File: src/rtl/aes_uart_host.sv
`default_nettype none
// ============================================================================
//  Module      : aes_uart_host
//  Description : Byte-serial host for a UART-attached AES engine. On start it
//                captures the key and plaintext. If requested it sends the 16
//                key bytes, then it sends the 16 plaintext bytes, byte 0
//                first. A fixed idle gap follows every byte. It then collects
//                the 16 ciphertext bytes returned by the engine. A stalled
//                response ends the transaction with a sticky timeout flag.
//  Revision    : 1.0 - initial release
// ----------------------------------------------------------------------------
//  Ports
//    clk          in   1  sole clock, rising edge
//    reset        in   1  asynchronous, active-low
//    start        in   1  transaction request, sampled only when idle
//    send_key     in   1  1 = key then plaintext, 0 = plaintext only
//    key          in   N  AES key, byte i at key[i*8 +: 8]
//    plaintext    in   N  block to encrypt, byte i at plaintext[i*8 +: 8]
//    tx_ready     in   1  byte transmitter idle
//    tx_start     out  1  byte transmit request
//    tx_data      out  8  byte presented to the transmitter
//    rx_valid     in   1  receiver valid level, rising edge = new byte
//    rx_data      in   8  received byte
//    busy         out  1  high whenever not idle
//    done         out  1  one-cycle pulse, ciphertext complete
//    ciphertext   out  N  response, byte i at ciphertext[i*8 +: 8]
//    timeout_err  out  1  sticky, cleared by the next accepted start
// ============================================================================
module aes_uart_host #(
  parameter int N              = 128,
  parameter int GAP_CYCLES     = 1000,
  parameter int TIMEOUT_CYCLES = 2000000
) (
  input  logic         clk,
  input  logic         reset,
  input  logic         start,
  input  logic         send_key,
  input  logic [N-1:0] key,
  input  logic [N-1:0] plaintext,
  input  logic         tx_ready,
  output logic         tx_start,
  output logic [7:0]   tx_data,
  input  logic         rx_valid,
  input  logic [7:0]   rx_data,
  output logic         busy,
  output logic         done,
  output logic [N-1:0] ciphertext,
  output logic         timeout_err
);

  localparam int c_NUM_FRAMES = N / 8;
  localparam int c_CNT_W      = $clog2(c_NUM_FRAMES + 1);
  localparam int c_GAP_RAW_W  = $clog2(GAP_CYCLES + 1);
  localparam int c_GAP_W      = (c_GAP_RAW_W > 10) ? c_GAP_RAW_W : 10;
  localparam int c_TO_RAW_W   = $clog2(TIMEOUT_CYCLES + 1);
  localparam int c_TO_W       = (c_TO_RAW_W > 21) ? c_TO_RAW_W : 21;

  localparam logic [c_CNT_W-1:0] c_ALL_FRAMES = c_CNT_W'(c_NUM_FRAMES);
  localparam logic [c_CNT_W-1:0] c_LAST_FRAME = c_CNT_W'(c_NUM_FRAMES - 1);
  localparam logic [c_CNT_W-1:0] c_CNT_ONE    = c_CNT_W'(1);
  localparam logic [c_GAP_W-1:0] c_GAP_END    = c_GAP_W'(GAP_CYCLES);
  localparam logic [c_GAP_W-1:0] c_GAP_ONE    = c_GAP_W'(1);
  localparam logic [c_TO_W-1:0]  c_TO_END     = c_TO_W'(TIMEOUT_CYCLES);
  localparam logic [c_TO_W-1:0]  c_TO_ONE     = c_TO_W'(1);

  typedef enum logic [2:0] {
    ST_IDLE       = 3'd0,
    ST_TX_ISSUE   = 3'd1,
    ST_TX_BUSY    = 3'd2,
    ST_TX_GAP     = 3'd3,
    ST_RX_COLLECT = 3'd4,
    ST_DONE       = 3'd5
  } state_t;

  state_t               r_state;
  state_t               w_next_state;
  logic [N-1:0]         r_key;
  logic [N-1:0]         r_pt;
  logic [N-1:0]         r_ct;
  logic                 r_phase_key;   // 1 = sending key bytes, 0 = plaintext
  logic [c_CNT_W-1:0]   r_tx_cnt;
  logic [c_CNT_W-1:0]   r_rx_cnt;
  logic [c_GAP_W-1:0]   r_gap_cnt;
  logic [c_TO_W-1:0]    r_to_cnt;
  logic                 r_tx_start;
  logic [7:0]           r_tx_data;
  logic                 r_tx_fell;     // transmitter has accepted the byte
  logic                 r_rx_valid_q;
  logic                 r_timeout_err;
  logic                 w_capture;
  logic                 w_gap_end;
  logic                 w_to_end;
  logic [7:0]           w_tx_byte;
  logic                 w_busy;
  logic                 w_done;

  assign w_capture = (r_state == ST_RX_COLLECT) && rx_valid && !r_rx_valid_q;
  assign w_gap_end = (r_gap_cnt == c_GAP_END);
  assign w_to_end  = (r_to_cnt == c_TO_END);

  // Byte selected by the current phase and transmit index.
  always_comb begin
    w_tx_byte = 8'h00;
    for (int i = 0; i < c_NUM_FRAMES; i++) begin
      if (r_tx_cnt == c_CNT_W'(i)) begin
        w_tx_byte = r_phase_key ? r_key[i*8 +: 8] : r_pt[i*8 +: 8];
      end
    end
  end

  // State register
  always_ff @(posedge clk or negedge reset) begin
    if (!reset) begin
      r_state <= ST_IDLE;
    end else begin
      r_state <= w_next_state;
    end
  end

  // Next-state decision and state-decoded outputs
  always_comb begin
    w_next_state = r_state;
    w_busy       = 1'b1;
    w_done       = 1'b0;
    case (r_state)
      ST_IDLE: begin
        w_busy = 1'b0;
        if (start) w_next_state = ST_TX_ISSUE;
      end
      ST_TX_ISSUE: begin
        if (tx_ready) w_next_state = ST_TX_BUSY;
      end
      ST_TX_BUSY: begin
        if (r_tx_fell && tx_ready) w_next_state = ST_TX_GAP;
      end
      ST_TX_GAP: begin
        if (w_gap_end) begin
          // A finished key phase rolls straight into the plaintext phase.
          if ((r_tx_cnt < c_ALL_FRAMES) || r_phase_key) begin
            w_next_state = ST_TX_ISSUE;
          end else begin
            w_next_state = ST_RX_COLLECT;
          end
        end
      end
      ST_RX_COLLECT: begin
        if (w_capture && (r_rx_cnt == c_LAST_FRAME)) begin
          w_next_state = ST_DONE;
        end else if (!w_capture && w_to_end) begin
          w_next_state = ST_IDLE;
        end
      end
      ST_DONE: begin
        w_done       = 1'b1;
        w_next_state = ST_IDLE;
      end
      default: begin
        w_busy       = 1'b0;
        w_next_state = ST_IDLE;
      end
    endcase
  end

  // Datapath: capture registers, counters, transmit handshake, response
  always_ff @(posedge clk or negedge reset) begin
    if (!reset) begin
      r_key         <= '0;
      r_pt          <= '0;
      r_ct          <= '0;
      r_phase_key   <= 1'b0;
      r_tx_cnt      <= '0;
      r_rx_cnt      <= '0;
      r_gap_cnt     <= '0;
      r_to_cnt      <= '0;
      r_tx_start    <= 1'b0;
      r_tx_data     <= 8'h00;
      r_tx_fell     <= 1'b0;
      r_rx_valid_q  <= 1'b0;
      r_timeout_err <= 1'b0;
    end else begin
      r_rx_valid_q <= rx_valid;
      case (r_state)
        ST_IDLE: begin
          if (start) begin
            r_key         <= key;
            r_pt          <= plaintext;
            r_phase_key   <= send_key;
            r_timeout_err <= 1'b0;
            r_tx_cnt      <= '0;
            r_rx_cnt      <= '0;
            r_gap_cnt     <= '0;
            r_to_cnt      <= '0;
            r_tx_fell     <= 1'b0;
          end
        end
        ST_TX_ISSUE: begin
          if (tx_ready) begin
            r_tx_start <= 1'b1;
            r_tx_data  <= w_tx_byte;
            r_tx_fell  <= 1'b0;
          end
        end
        ST_TX_BUSY: begin
          // Request is held until the transmitter goes busy, then the byte
          // is complete once it reports idle again.
          if (!r_tx_fell) begin
            if (!tx_ready) begin
              r_tx_start <= 1'b0;
              r_tx_fell  <= 1'b1;
            end
          end else if (tx_ready) begin
            r_tx_fell <= 1'b0;
            r_tx_cnt  <= r_tx_cnt + c_CNT_ONE;
            r_gap_cnt <= '0;
          end
        end
        ST_TX_GAP: begin
          if (w_gap_end) begin
            r_gap_cnt <= '0;
            if (r_tx_cnt == c_ALL_FRAMES) begin
              if (r_phase_key) begin
                r_phase_key <= 1'b0;
                r_tx_cnt    <= '0;
              end else begin
                r_to_cnt <= '0;
              end
            end
          end else begin
            r_gap_cnt <= r_gap_cnt + c_GAP_ONE;
          end
        end
        ST_RX_COLLECT: begin
          if (w_capture) begin
            r_rx_cnt <= r_rx_cnt + c_CNT_ONE;
            r_to_cnt <= '0;
          end else if (w_to_end) begin
            r_timeout_err <= 1'b1;
          end else begin
            r_to_cnt <= r_to_cnt + c_TO_ONE;
          end
        end
        default: begin
        end
      endcase

      for (int i = 0; i < c_NUM_FRAMES; i++) begin
        if (w_capture && (r_rx_cnt == c_CNT_W'(i))) begin
          r_ct[i*8 +: 8] <= rx_data;
        end
      end
    end
  end

  assign tx_start    = r_tx_start;
  assign tx_data     = r_tx_data;
  assign busy        = w_busy;
  assign done        = w_done;
  assign ciphertext  = r_ct;
  assign timeout_err = r_timeout_err;

endmodule
`default_nettype wire

File: config.mk
export PLATFORM = asap7
export DESIGN_NAME = aes_uart_host
export DESIGN_NICKNAME = d
export VERILOG_FILES = /design/src/rtl/aes_uart_host.sv
export SDC_FILE = /design/constraint.sdc
export NUM_CORES = 1
export LEC_CHECK = 0
export BUFFER_PORTS_ARGS = -buffer_cell BUFx2_ASAP7_75t_R
export CAP_MARGIN = 0
export CORE_MARGIN = 1
export CORE_UTILIZATION = 58
export CORNER = BC
export CTS_CLUSTER_SIZE = 10
export DETAILED_ROUTE_END_ITERATION = 16
export PLACE_DENSITY_LB_ADDON = 0.12
export RECOVER_POWER = 25
export SLEW_MARGIN = 30
export SYNTH_ARGS = -nofsm -noshare
export SYNTH_HDL_FRONTEND = slang
export SYNTH_SLANG_ARGS = --single-unit
File: constraint.sdc
# times in ps, capacitances in fF
create_clock -name clk -period 593 [get_ports clk]
set_clock_uncertainty 10 [all_clocks]
set_input_delay 59.3 -clock clk [delete_from_list [all_inputs] [get_ports clk]]
set_output_delay 59.3 -clock clk [all_outputs]
set_load 5 [all_outputs]
# Word-level counts from Yosys, hierarchy flattened
# Index checks and enable logic that the tools add are counted.
# totals
regBits	441
input_bits	270
output_inout_bits	140
word_cells	210
# classes
addsub	4
magnitude_cmp	1
eq_ne	54
muxes	78
n_reduce_logical	44
# op_table
cell	count
8-bit two-way mux	32
21-bit two-way mux	6
5-bit by 4-bit equality test with 1-bit output (second input constant)	16
21-bit case mux with 3 select lines	1
5-bit by 3-bit equality test with 1-bit output (second input constant)	8
10-bit two-way mux	4
5-bit two-way mux	7
10-bit case mux with 3 select lines	1
2-bit != test (second input constant)	14
21-bit by 1-bit adder with 21-bit output (second input constant)	1
21-bit equality test (second input constant)	1
3-bit two-way mux	7
5-bit by 2-bit equality test with 1-bit output (second input constant)	4
1-bit logical AND	20
4-bit AND reduction	4
3-bit case mux with 5 select lines	1
5-bit case mux with 3 select lines	1
1-bit two-way mux	13
10-bit by 1-bit adder with 10-bit output (second input constant)	1
5-bit by 1-bit adder with 5-bit output (second input constant)	2
10-bit equality test (second input constant)	1
5-bit by 1-bit equality test with 1-bit output (second input constant)	2
5-bit logical NOT	2
5-bit case mux with 2 select lines	1
other kinds (20)	31

# Logic depth before layout (Yosys ltp)
# Gate-level depths: netlist of the first run.
# logic_depth
ltp_word	17
mapped_depth	9
mapped_depth_nobuf	7

# Least setup slack after synthesis of the first run
# OpenSTA, ideal clock, no wires.
# synth_path
kind	flip-flop to flip-flop
start	register r_state[1]
end	register r_tx_cnt[3]
setup_time_ps	14.5
arrival_time_ps	236.4
required_time_ps	568.5
slack_ps	332.0
path_stages_with_launch	10
path_buffers	2
synth_period_minus_slack_ps	261.0
path_cell_list	DFFASRHQNx1 NAND2x2 OR3x2 AND4x1 AO22x2 BUFx6f AND3x1 BUFx6f AND5x1 OR3x2
# synth_via
elab_chain_cells	3
elab_cells_between_ends	12
classes_between	8 x eq/ne; 1 x mux; 3 x reduce/logical
# synth_lines
element	line_no	source
start, declared	75	state_t r_state;
start signal, assigned	116	r_state <= w_next_state;
3-bit by 2-bit equality test with 1-bit output or 3-bit logical NOT (tied branches)	182	case (r_state)
2-bit != test (no source line) or 3-bit nonzero test (tied branches)	-	
7-bit AND reduction (no source line)	-	
end signal, assigned	213	r_tx_cnt <= r_tx_cnt + c_CNT_ONE;
end, declared	81	logic [c_CNT_W-1:0] r_tx_cnt;
# Several ways; a longest one is shown, not always the timed one.
# A chain may end at the register's enable or synchronous reset.

# Worst setup path in the final report of the first run
# layout_path
start	register r_phase_key
end	register r_tx_data[6] (netlist: tx_data[6])
# layout_via
elab_chain_cells	17
elab_cells_between_ends	32
classes_between	32 x mux
# layout_lines
element	line_no	source
start, declared	80	logic r_phase_key;
start signal, assigned	187	r_phase_key <= send_key;
8-bit two-way mux	106	w_tx_byte = r_phase_key ? r_key[i*8 +: 8] : r_pt[i*8 +: 8];
8-bit two-way mux (15 in series)	105	if (r_tx_cnt == c_CNT_W'(i)) begin
8-bit two-way mux *	105	
end signal, assigned	199	r_tx_data <= w_tx_byte;
end, declared	86	logic [7:0] r_tx_data;
# Every way passes the cells marked *; elsewhere a longest branch is shown, timed or not.

==> qor.txt, run 1 <==
H-tree depth -> 2
Cell count along the critical path -> 8
Fin. max-slew vios -> 25
Initial cell density of the core -> 58.4%
Most common cell after layout, fill and taps aside -> BUFx2
Die width -> 25.4 um
Slew of the pin with the lowest slew margin -> 326 ps
Dpl hpwl -> 6090 um
Final Hold Vio Count -> 0
ANT nets after route -> 0
#FFs+latches synth -> 441
Critical path arrival -> 456 ps
CTS tree -> built
Worst min path class -> in -> reg
Crit path launch -> r_phase_key
Post-synth cell types -> 45
Hold Slack -> 2.16 ps
Drt wl/cell -> 2.49 um
M3 WL -> 4510 um
Commonest non-fill, non-tap cells in the layout -> BUFx2, DFFASRHQNx1, TIEHIx1
Crit path launch type -> flip-flop
Relative slew slack -> -1.85%
Area growth syn-to-layout -> 28.6%
CTS max path bufs -> 3
Worst Hold Depth -> 3
Final min period -> 399 ps
CP max stage cell -> BUFx3
Max Fclk -> 2510 MHz
# DRC -> 0
Layout cell share with drive strength beyond 1 -> 35.0%
First-pass DRT Iterations -> 4
Worst vdd ir -> 4.28 mV
Crit share post-route -> 67.3%
GR Overflow Total -> 0
Crit Path Class -> reg -> reg
Synth warn -> 1
Critical Path RT -> 649 ps
Max-cap viol count -> 0
Primary FF master, synth -> DFFASRHQNx1
Status -> complete, but fails checks
M4 routed WL -> 1290 um
Final nets -> 3641
Cells on worst reg2reg path -> 8
Worst path bufs/invs -> 3
GP Congestion -> 0.614
Final Non-Filler Cells -> 3546
Vias per inst -> 7.26
Die Ht -> 25.4 um
Synthesized area per cell -> 0.144 um^2
# Post-CTS Setup Buffers -> 0
Failing checks -> max-slew violations
# rows -> 86
Worst-path clk slew -> 8 ps
Root buf cell -> BUFx8
Cts repair resizes -> 0
Drt initial violations -> 770
Largest net degree at the start of global routing -> 122
Worst-Skew Late Latency -> 78 ps
Placed Area -> 361 um^2
Crit-path max FO -> 67
IO buf count -> 409
Inserted Diodes -> 0
Wl on M2 -> 2610 um
Core area -> 542 um^2
Global-route wire length before repair -> 13100 um
GRT Util Overall -> 16.3%
CP peak stage delay -> 68 ps
Overall via count from detail_route -> 25700
Syn Inst Count -> 2195
LEAKAGE -> 215 nW
I/O pins -> 410
Mapped Area -> 316 um^2
Clock Sinks -> 441
Die area -> 643 um^2
Crit Reg-Reg Startpoint -> r_phase_key
Number of CTS-inserted buffers -> 50
RSZ-0062 raised after global routing -> no
Seq/Total Area, Yosys -> 52.8%
Post-cts hold buffer count -> 382
Ys async rst share -> 100%
Hold Startpoint -> plaintext[6]
Worst Setup End Kind -> flip-flop
Critical path, cell by cell -> BUFx6f > BUFx16f > BUFx3 > OR2x2 > OAI21x1 > AO222x2 > OR5x1 > OA22x2
Post-Route WL -> 8840 um
Vias in the first global route -> 23600
P per Cell Area -> 12200 mW/mm^2
DP Cell Count -> 3099
Fin Setup TNS -> 0 ps
Post-Layout Inst Area -> 407 um^2
Final setup vio count -> 0
CP delay by family, top -> buffers and inverters
synth_stat cells, types with 4 or more instances:
cell	n	area, um^2
DFFASRHQNx1	441	167
AO21x1	408	35.7
INVx1	298	13.0
NOR2x1	284	24.8
AND2x2	138	12.1
NAND2x1	135	11.8
BUFx2	106	7.73
OA211x2	89	10.4
AND3x1	46	4.02
OR3x1	23	2.01
OR4x1	23	2.35
OAI21x1	19	2.22
OR2x2	18	1.57
OA21x2	17	1.74
AND4x1	15	1.53
BUFx6f	15	2.19
OR5x1	14	1.63
AO221x1	10	1.46
NOR2x2	9	1.31
AOI21x1	8	0.933
OA22x2	8	1.17
AO32x1	7	0.816
AO33x2	7	1.02
AO22x1	5	0.656
BUFx4f	5	0.583
OR3x2	5	0.510
XNOR2x2	5	0.802
AO21x2	4	0.408
AOI211x1	4	0.700
BUFx3	4	0.350
layout make-up:
cell class	count	area, um^2
flip-flops and latches	441	167
inverters	299	13.1
repair buffers	814	60.4
multi-input cells	1324	125
fillers	2506	135
clock inverters	4	0.991
clock buffers	51	15.4
tie cells	441	19.3
well taps	172	5.02
worst min-delay path, cell delays in order:
cell	delay, ps
BUFx2	10
AND2x2	15
AO21x1	13
state kept, by name, summed over array words and instances (netlist names):
signal	count
r_pt	128
r_key	128
r_rx_cnt	5
r_rx_valid_q	1
tx_data	8
ciphertext	128
r_phase_key	1
timeout_err	1
tx_start	1
r_to_cnt	21
r_tx_cnt	5
r_tx_fell	1
r_gap_cnt	10
r_state	3
cells by family after synthesis:
family / Yosys count / share of synthesized area, %
flip-flops: 441 / 52.8
XOR/XNOR: 7 / 0.359
buffers and inverters: 429 / 7.57
AND/OR/NAND/NOR: 723 / 20.8
AO/OA/AOI/OAI: 594 / 18.5
other: 1 / 0.0138
report_power, final:
part	internal, W	switching (W)	total (W)
logic	0.000860	0.000991	0.00185
registers	0.00160	0.000291	0.00189
clock network	0.000744	0.000467	0.00121
stage by stage:
step                      setup WS [ps]  util [%]  power [W]
after global routing                197      75.1    0.00507
after detailed placement            253      66.7    0.00365
after floorplan                     332         -    0.00335
final                               194      75.1    0.00496
after global placement              255      66.7    0.00362
after CTS                           241      74.9    0.00490
metal layers:
layer / global-route usage, % / vias up / share of wire, %
M2: 35.7 / 13900 / 30
M1: - / 9046 / -
M6: 0.0878 / 2 / 0.045
M7: 0.0436 / - / 0.023
M4: 4.37 / 364 / 15
M3: 34.8 / 2412 / 51
M5: 4.81 / 2 / 4.8
worst paths after layout:
check	endpoint	slack, ps
max	tx_data[6]	194
min	r_pt[6]	2
max reg2reg	tx_data[6]	194
min reg2reg	r_gap_cnt[8]	33
max in group asynchronous	r_key[62]	299
min in group asynchronous	ciphertext[20]	29
(Power assumes the default switching activity.)
==> run 2, diff against run 1 <==
ABC_AREA = 1   (was unset)
CORE_UTILIZATION = 52   (was 58)
clock period = 360 ps   (was 593 ps; I/O delays follow)
==> qor.txt, run 2 <==
Status -> finished clean
GR Overflow Total -> 0
Yosys top cell by area -> DFFASRHQNx1
LEAKAGE -> 233 nW
Critical Path RT -> 407 ps
P per Cell Area -> 18300 mW/mm^2
Fin. max-slew vios -> 0
Mapped Area -> 333 um^2
CP max stage cell -> DFFASRHQNx1
First-pass DRT Iterations -> 5
I/O pins -> 410
Clock power share -> 24.0%
Die Ht -> 27.3 um
Crit-path max FO -> 111
ANT nets after route -> 0
Sw power -> 0.00316 W
# DRC -> 0
Dpl hpwl -> 6140 um
CP peak stage delay -> 67 ps
Worst Hold Depth -> 5
Final Core Density -> 73.4%
GRT Util Overall -> 15.0%
Final nets -> 4399
Hold Startpoint -> key[110]
Layout cell share with drive strength beyond 1 -> 37.5%
Seq/Total Area, Yosys -> 50.3%
H-tree depth -> 2
Post-synth cell types -> 38
CTS max path bufs -> 3
Vias per inst -> 6.84
#FFs+latches synth -> 441
Crit path launch type -> flip-flop
Final Hold Vio Count -> 0
Internal power -> 0.00534 W
Largest net degree at the start of global routing -> 137
Crit Path Class -> reg -> reg
CTS tree -> built
Post-synth top area share -> 50.3%
Overall via count from detail_route -> 29900
Critical path arrival -> 373 ps
Final setup vio count -> 0
Core area -> 633 um^2
RSZ-0062 raised after global routing -> no
Worst r2r dst -> tx_data[6]
CP delay by family, top -> flip-flops
Most common cell after layout, fill and taps aside -> BUFx2
Hold endpoint -> r_key[110]
R2R Setup Slk -> 34 ps
Global-route wire length before repair -> 14200 um
Synth area leaders -> DFFASRHQNx1, AO21x1, NOR2x1
Fin Setup TNS -> 0 ps
Worst path bufs/invs -> 1
Critical path, cell by cell -> BUFx6f > AND2x2 > AO21x1 > OA21x2 > AND4x1 > AOI21x1
Die area -> 745 um^2
Initial cell density of the core -> 52.5%
Drt wl/cell -> 2.32 um
Ys async rst share -> 100%
Relative slew slack -> 4.39%
Drt initial violations -> 818
Max-cap viol count -> 0
Switching portion of total power -> 37.2%
Worst min path class -> in -> reg
# rows -> 93
Root buf cell -> BUFx8
Synth warn -> 1
Commonest non-fill, non-tap cells in the layout -> BUFx2, AO21x1, DFFASRHQNx1, TIEHIx1, NOR2x1
Reg power frac -> 32.0%
Worst-path clk slew -> 9 ps
GP Congestion -> 0.598
Number of CTS-inserted buffers -> 50
Area growth syn-to-layout -> 39.8%
Worst Setup End Kind -> flip-flop
Worst vdd ir -> 10.3 mV
Post-Route WL -> 10100 um
Final min period -> 326 ps
Count leader, synth -> AO21x1
Post-synth top cells -> AO21x1, DFFASRHQNx1, NOR2x1
Worst-Skew Late Latency -> 81 ps
Crit share post-route -> 90.5%
Crit Reg-Reg Startpoint -> r_phase_key
Inserted Diodes -> 0
Vias in the first global route -> 26300
Cells on worst reg2reg path -> 6
Slew of the pin with the lowest slew margin -> 306 ps
Synthesized area per cell -> 0.138 um^2
Logic pwr share -> 44.0%
Syn Inst Count -> 2412
Die width -> 27.3 um
Max Fclk -> 3070 MHz
IO buf count -> 409
Primary FF master, synth -> DFFASRHQNx1
Clock Sinks -> 441
Hold Slack -> 3.00 ps
-- run 2: cell count changes after synthesis, sizes merged, moves of 16 or more --
cell,previous run,this run
AND2,139,48
AND3,47,184
AO21,412,526
AOI21,8,24
AOI22,2,22
BUF,130,148
INV,299,355
NAND2,136,120
NOR2,293,406
OA211,89,0
OAI21,19,36
OR3,28,1
OR4,23,6
-- run 2: timing repair --
item	CTS	global route
endpoints found under the setup margin	0	0
hold buffers	687	250
endpoints found under the hold margin	383	169
setup buffers	0	0
-- run 2: power by group through the flow --
stage | combinational [W] | sequential (W) | clock [W]
2_1_floorplan | 0.00267 | 0.00267 | 0
3_3_place_gp | 0.00298 | 0.00273 | 0
3_5_place_dp | 0.00300 | 0.00273 | 0
4_1_cts | 0.00352 | 0.00271 | 0.00204
5_1_grt | 0.00384 | 0.00274 | 0.00210
6_report | 0.00374 | 0.00273 | 0.00204
-- run 2: worst max-delay path by stage --
stage                            from             end  slack [ps]  cells past startpoint
after CTS                  r_state[1]    r_to_cnt[13]          56                      8
after global routing       r_state[1]     r_to_cnt[8]          38                      8
after detailed placement   r_state[1]    r_to_cnt[16]          58                      8
final                     r_phase_key      tx_data[6]          34                      6
after global placement     r_state[1]    r_to_cnt[16]          64                      8
after floorplan            r_state[2]  ciphertext[37]         126                      8
-- run 2: layer usage --
| layer | track usage [%] | wire length (um) | vias to the layer above |
|---|---|---|---|
| M4 | 4.17 | 1440 | 402 |
| M5 | 3.68 | 400 | 4 |
| M6 | 0 | 2 | 2 |
| M3 | 32.2 | 5320 | 2837 |
| M7 | 0 | 0 | - |
| M1 | - | - | 10700 |
| M2 | 33.5 | 2960 | 16000 |
-- run 2: kinds of logic (layout without fill, tap and decap cells) --
logic type / after synthesis / after routing / synth area share [%]
and+or+nand+nor: 803 / 803 / 22.1
AOI/OAI and AO/OA: 649 / 649 / 18.7
buffers and inverters: 503 / 1783 / 8.21
DFF: 441 / 441 / 50.3
xor gates and xnor gates: 15 / 15 / 0.723
other: 1 / 441 / 0.0132
-- run 2: area by class of cell --
type / instances / area, um^2
clock inverter: 4 / 1.57
inverter: 355 / 15.8
fill: 2898 / 168
clock buffer: 51 / 15.4
tap: 233 / 6.79
timing repair buffer: 1373 / 101
sequential: 441 / 167
tie: 441 / 19.3
multi-input combinational: 1467 / 138
-- run 2: per-stage QoR --
stage | cell area (um^2) | total power, W | setup slack, ps | cells
floorplan | 352 | 0.00533 | 126 | 2852
global placement | 380 | 0.00570 | 64.2 | 3373
detailed placement | 380 | 0.00573 | 58.2 | 3373
CTS | 448 | 0.00826 | 56.2 | 4115
global route | 465 | 0.00869 | 37.7 | 4365
finish | 465 | 0.00850 | 34.2 | 4365
-- run 2: worst register-to-register path: stages (launching register included) --
cell,delay [ps]
DFFASRHQNx1,67
BUFx6f,42
AND2x2,133
AO21x1,17
OA21x2,17
AND4x1,14
AOI21x1,8
==> run 3, diff against run 2 <==
ABC_AREA = 0   (was 1)
MAX_ROUTING_LAYER = M5   (was unset)
==> qor.txt, run 3 (synthesis gave the netlist of run 1 again) <==
Status -> finished clean
Critical Path RT -> 408 ps
Worst r2r dst -> r_key[114]
Fin. max-slew vios -> 0
Reg power frac -> 35.5%
GR Overflow Total -> 0
Area growth syn-to-layout -> 41.9%
Worst Setup End Kind -> flip-flop
Slew of the pin with the lowest slew margin -> 257 ps
Post-cts hold buffer count -> 637
Post-Route WL -> 10200 um
Critical path, cell by cell -> BUFx3 > AND2x4 > AND3x4 > BUFx6f > AND2x2 > BUFx2 > AO21x1
Dpl hpwl -> 6300 um
Final Non-Filler Cells -> 4123
Final min period -> 306 ps
Overall via count from detail_route -> 28800
GR Layer Usage M3 -> 32.7%
Commonest non-fill, non-tap cells in the layout -> BUFx2, DFFASRHQNx1, TIEHIx1
Max Fclk -> 3270 MHz
P per Cell Area -> 19600 mW/mm^2
Cts repair resizes -> 0
GP Congestion -> 0.699
Critical path arrival -> 353 ps
Worst vdd ir -> 7.60 mV
Most crowded layer after global routing -> M2
Number of CTS-inserted buffers -> 50
Drt initial violations -> 871
Initial cell density of the core -> 52.3%
Global-route wire length before repair -> 13600 um
Worst Hold Depth -> 5
CP max stage cell -> DFFASRHQNx1
Internal power -> 0.00569 W
# DRC -> 0
Switching portion of total power -> 35.3%
Die area -> 711 um^2
Largest net degree at the start of global routing -> 86
Drt wl/cell -> 2.47 um
GR Layer Usage M4 -> 4.45%
Die width -> 26.7 um
DP Cell Count -> 3126
GRT Util Overall -> 20.0%
Cell count along the critical path -> 7
ANT nets after route -> 0
Fin Setup TNS -> 0 ps
Clock power share -> 23.0%
Hold Startpoint -> rx_valid
Final Hold Vio Count -> 0
Sw power -> 0.00311 W
Clock Sinks -> 441
Final nets -> 4208
Vias per inst -> 7.00
Hold Slack -> 2.89 ps
Vias in the first global route -> 24400
H-tree depth -> 2
Worst path bufs/invs -> 3
Crit Path Class -> reg -> reg
Relative slew slack -> 19.7%
CTS tree -> built
R2R Setup Slk -> 54 ps
Die Ht -> 26.7 um
RSZ-0062 raised after global routing -> no
Crit Reg-Reg Startpoint -> r_state[0]
Crit path launch -> r_state[0]
First-pass DRT Iterations -> 7
CP peak stage delay -> 48 ps
Final setup vio count -> 0
Worst-path clk slew -> 10 ps
Worst-Skew Late Latency -> 79 ps
Most common cell after layout, fill and taps aside -> BUFx2
GR Util M2 -> 34.4%
Worst min path class -> in -> reg
Cells on worst reg2reg path -> 7
# rows -> 91
Crit-path max FO -> 46
Logic pwr share -> 41.5%
Inserted Diodes -> 0
Hold endpoint -> r_rx_valid_q
LEAKAGE -> 243 nW
Root buf cell -> BUFx8
# Post-CTS Setup Buffers -> 0
Core area -> 605 um^2
Crit share post-route -> 85.0%
IO buf count -> 409
CTS max path bufs -> 3
Crit path launch type -> flip-flop
Max-cap viol count -> 0
CP delay by family, top -> simple AND/OR/NAND/NOR gates
I/O pins -> 410
Layout cell share with drive strength beyond 1 -> 44.4%
## run 3: changes by cell type in the layout (fill, tap and decap cells not counted), moves of 17 or more
cell,delta
AND2x2,+91
AND3x1,-132
AO21x1,-113
AOI22x1,-20
INVx1,-48
NAND2x1,+29
NOR2x1,-122
OA211x2,+89
OAI21x1,-17
OR3x1,+21
OR4x1,+17
## run 3: through the flow
stage / util [%] / power [W] / worst slack (ps) / instance area, um^2
after floorplan: - / 0.00552 / 99.0 / 336
after global placement: 60.1 / 0.00599 / 77.6 / 364
after detailed placement: 60.1 / 0.00602 / 74.0 / 364
after CTS: 70.5 / 0.00854 / 71.3 / 427
after global routing: 74.2 / 0.00898 / 59.7 / 449
final: 74.2 / 0.00880 / 54.1 / 449
## run 3: routing by layer
layer / share of wire, % / vias up / routed length (um)
M7: 0 / - / 0
M6: 0 / 0 / 0
M5: 4.6 / 0 / 465
M4: 15 / 436 / 1530
M3: 52 / 2916 / 5270
M2: 29 / 15300 / 2910
M1: - / 10200 / -
## run 3: worst max-delay path by stage
stage                         endpoint  slack, ps
after global routing        tx_data[6]         60
after detailed placement  r_gap_cnt[8]         74
after global placement    r_gap_cnt[8]         78
after floorplan            r_tx_cnt[3]         99
after CTS                 r_to_cnt[17]         71
final                       r_key[114]         54
## run 3: final cells by class
type / count / area [um^2]
fill: 2669 / 156
tie: 441 / 19.3
clock buffer: 52 / 15.7
timing repair buffer: 1381 / 102
clock inverter: 3 / 0.904
inverter: 299 / 13.1
sequential: 441 / 167
tap: 182 / 5.31
multi-input combinational: 1324 / 125
## run 3: worst reg2reg max path, stage by stage, from the launching register on
cell,delay (ps)
DFFASRHQNx1,48
BUFx3,27
AND2x4,21
AND3x4,45
BUFx6f,52
AND2x2,57
BUFx2,14
AO21x1,12
## run 3: power groups by stage
stage / registers [W] / clock network [W] / logic [W]
floorplan: 0.00303 / 0 / 0.00249
global placement: 0.00312 / 0 / 0.00287
detailed placement: 0.00312 / 0 / 0.00290
CTS: 0.00310 / 0.00202 / 0.00343
global route: 0.00314 / 0.00209 / 0.00376
finish: 0.00312 / 0.00203 / 0.00365
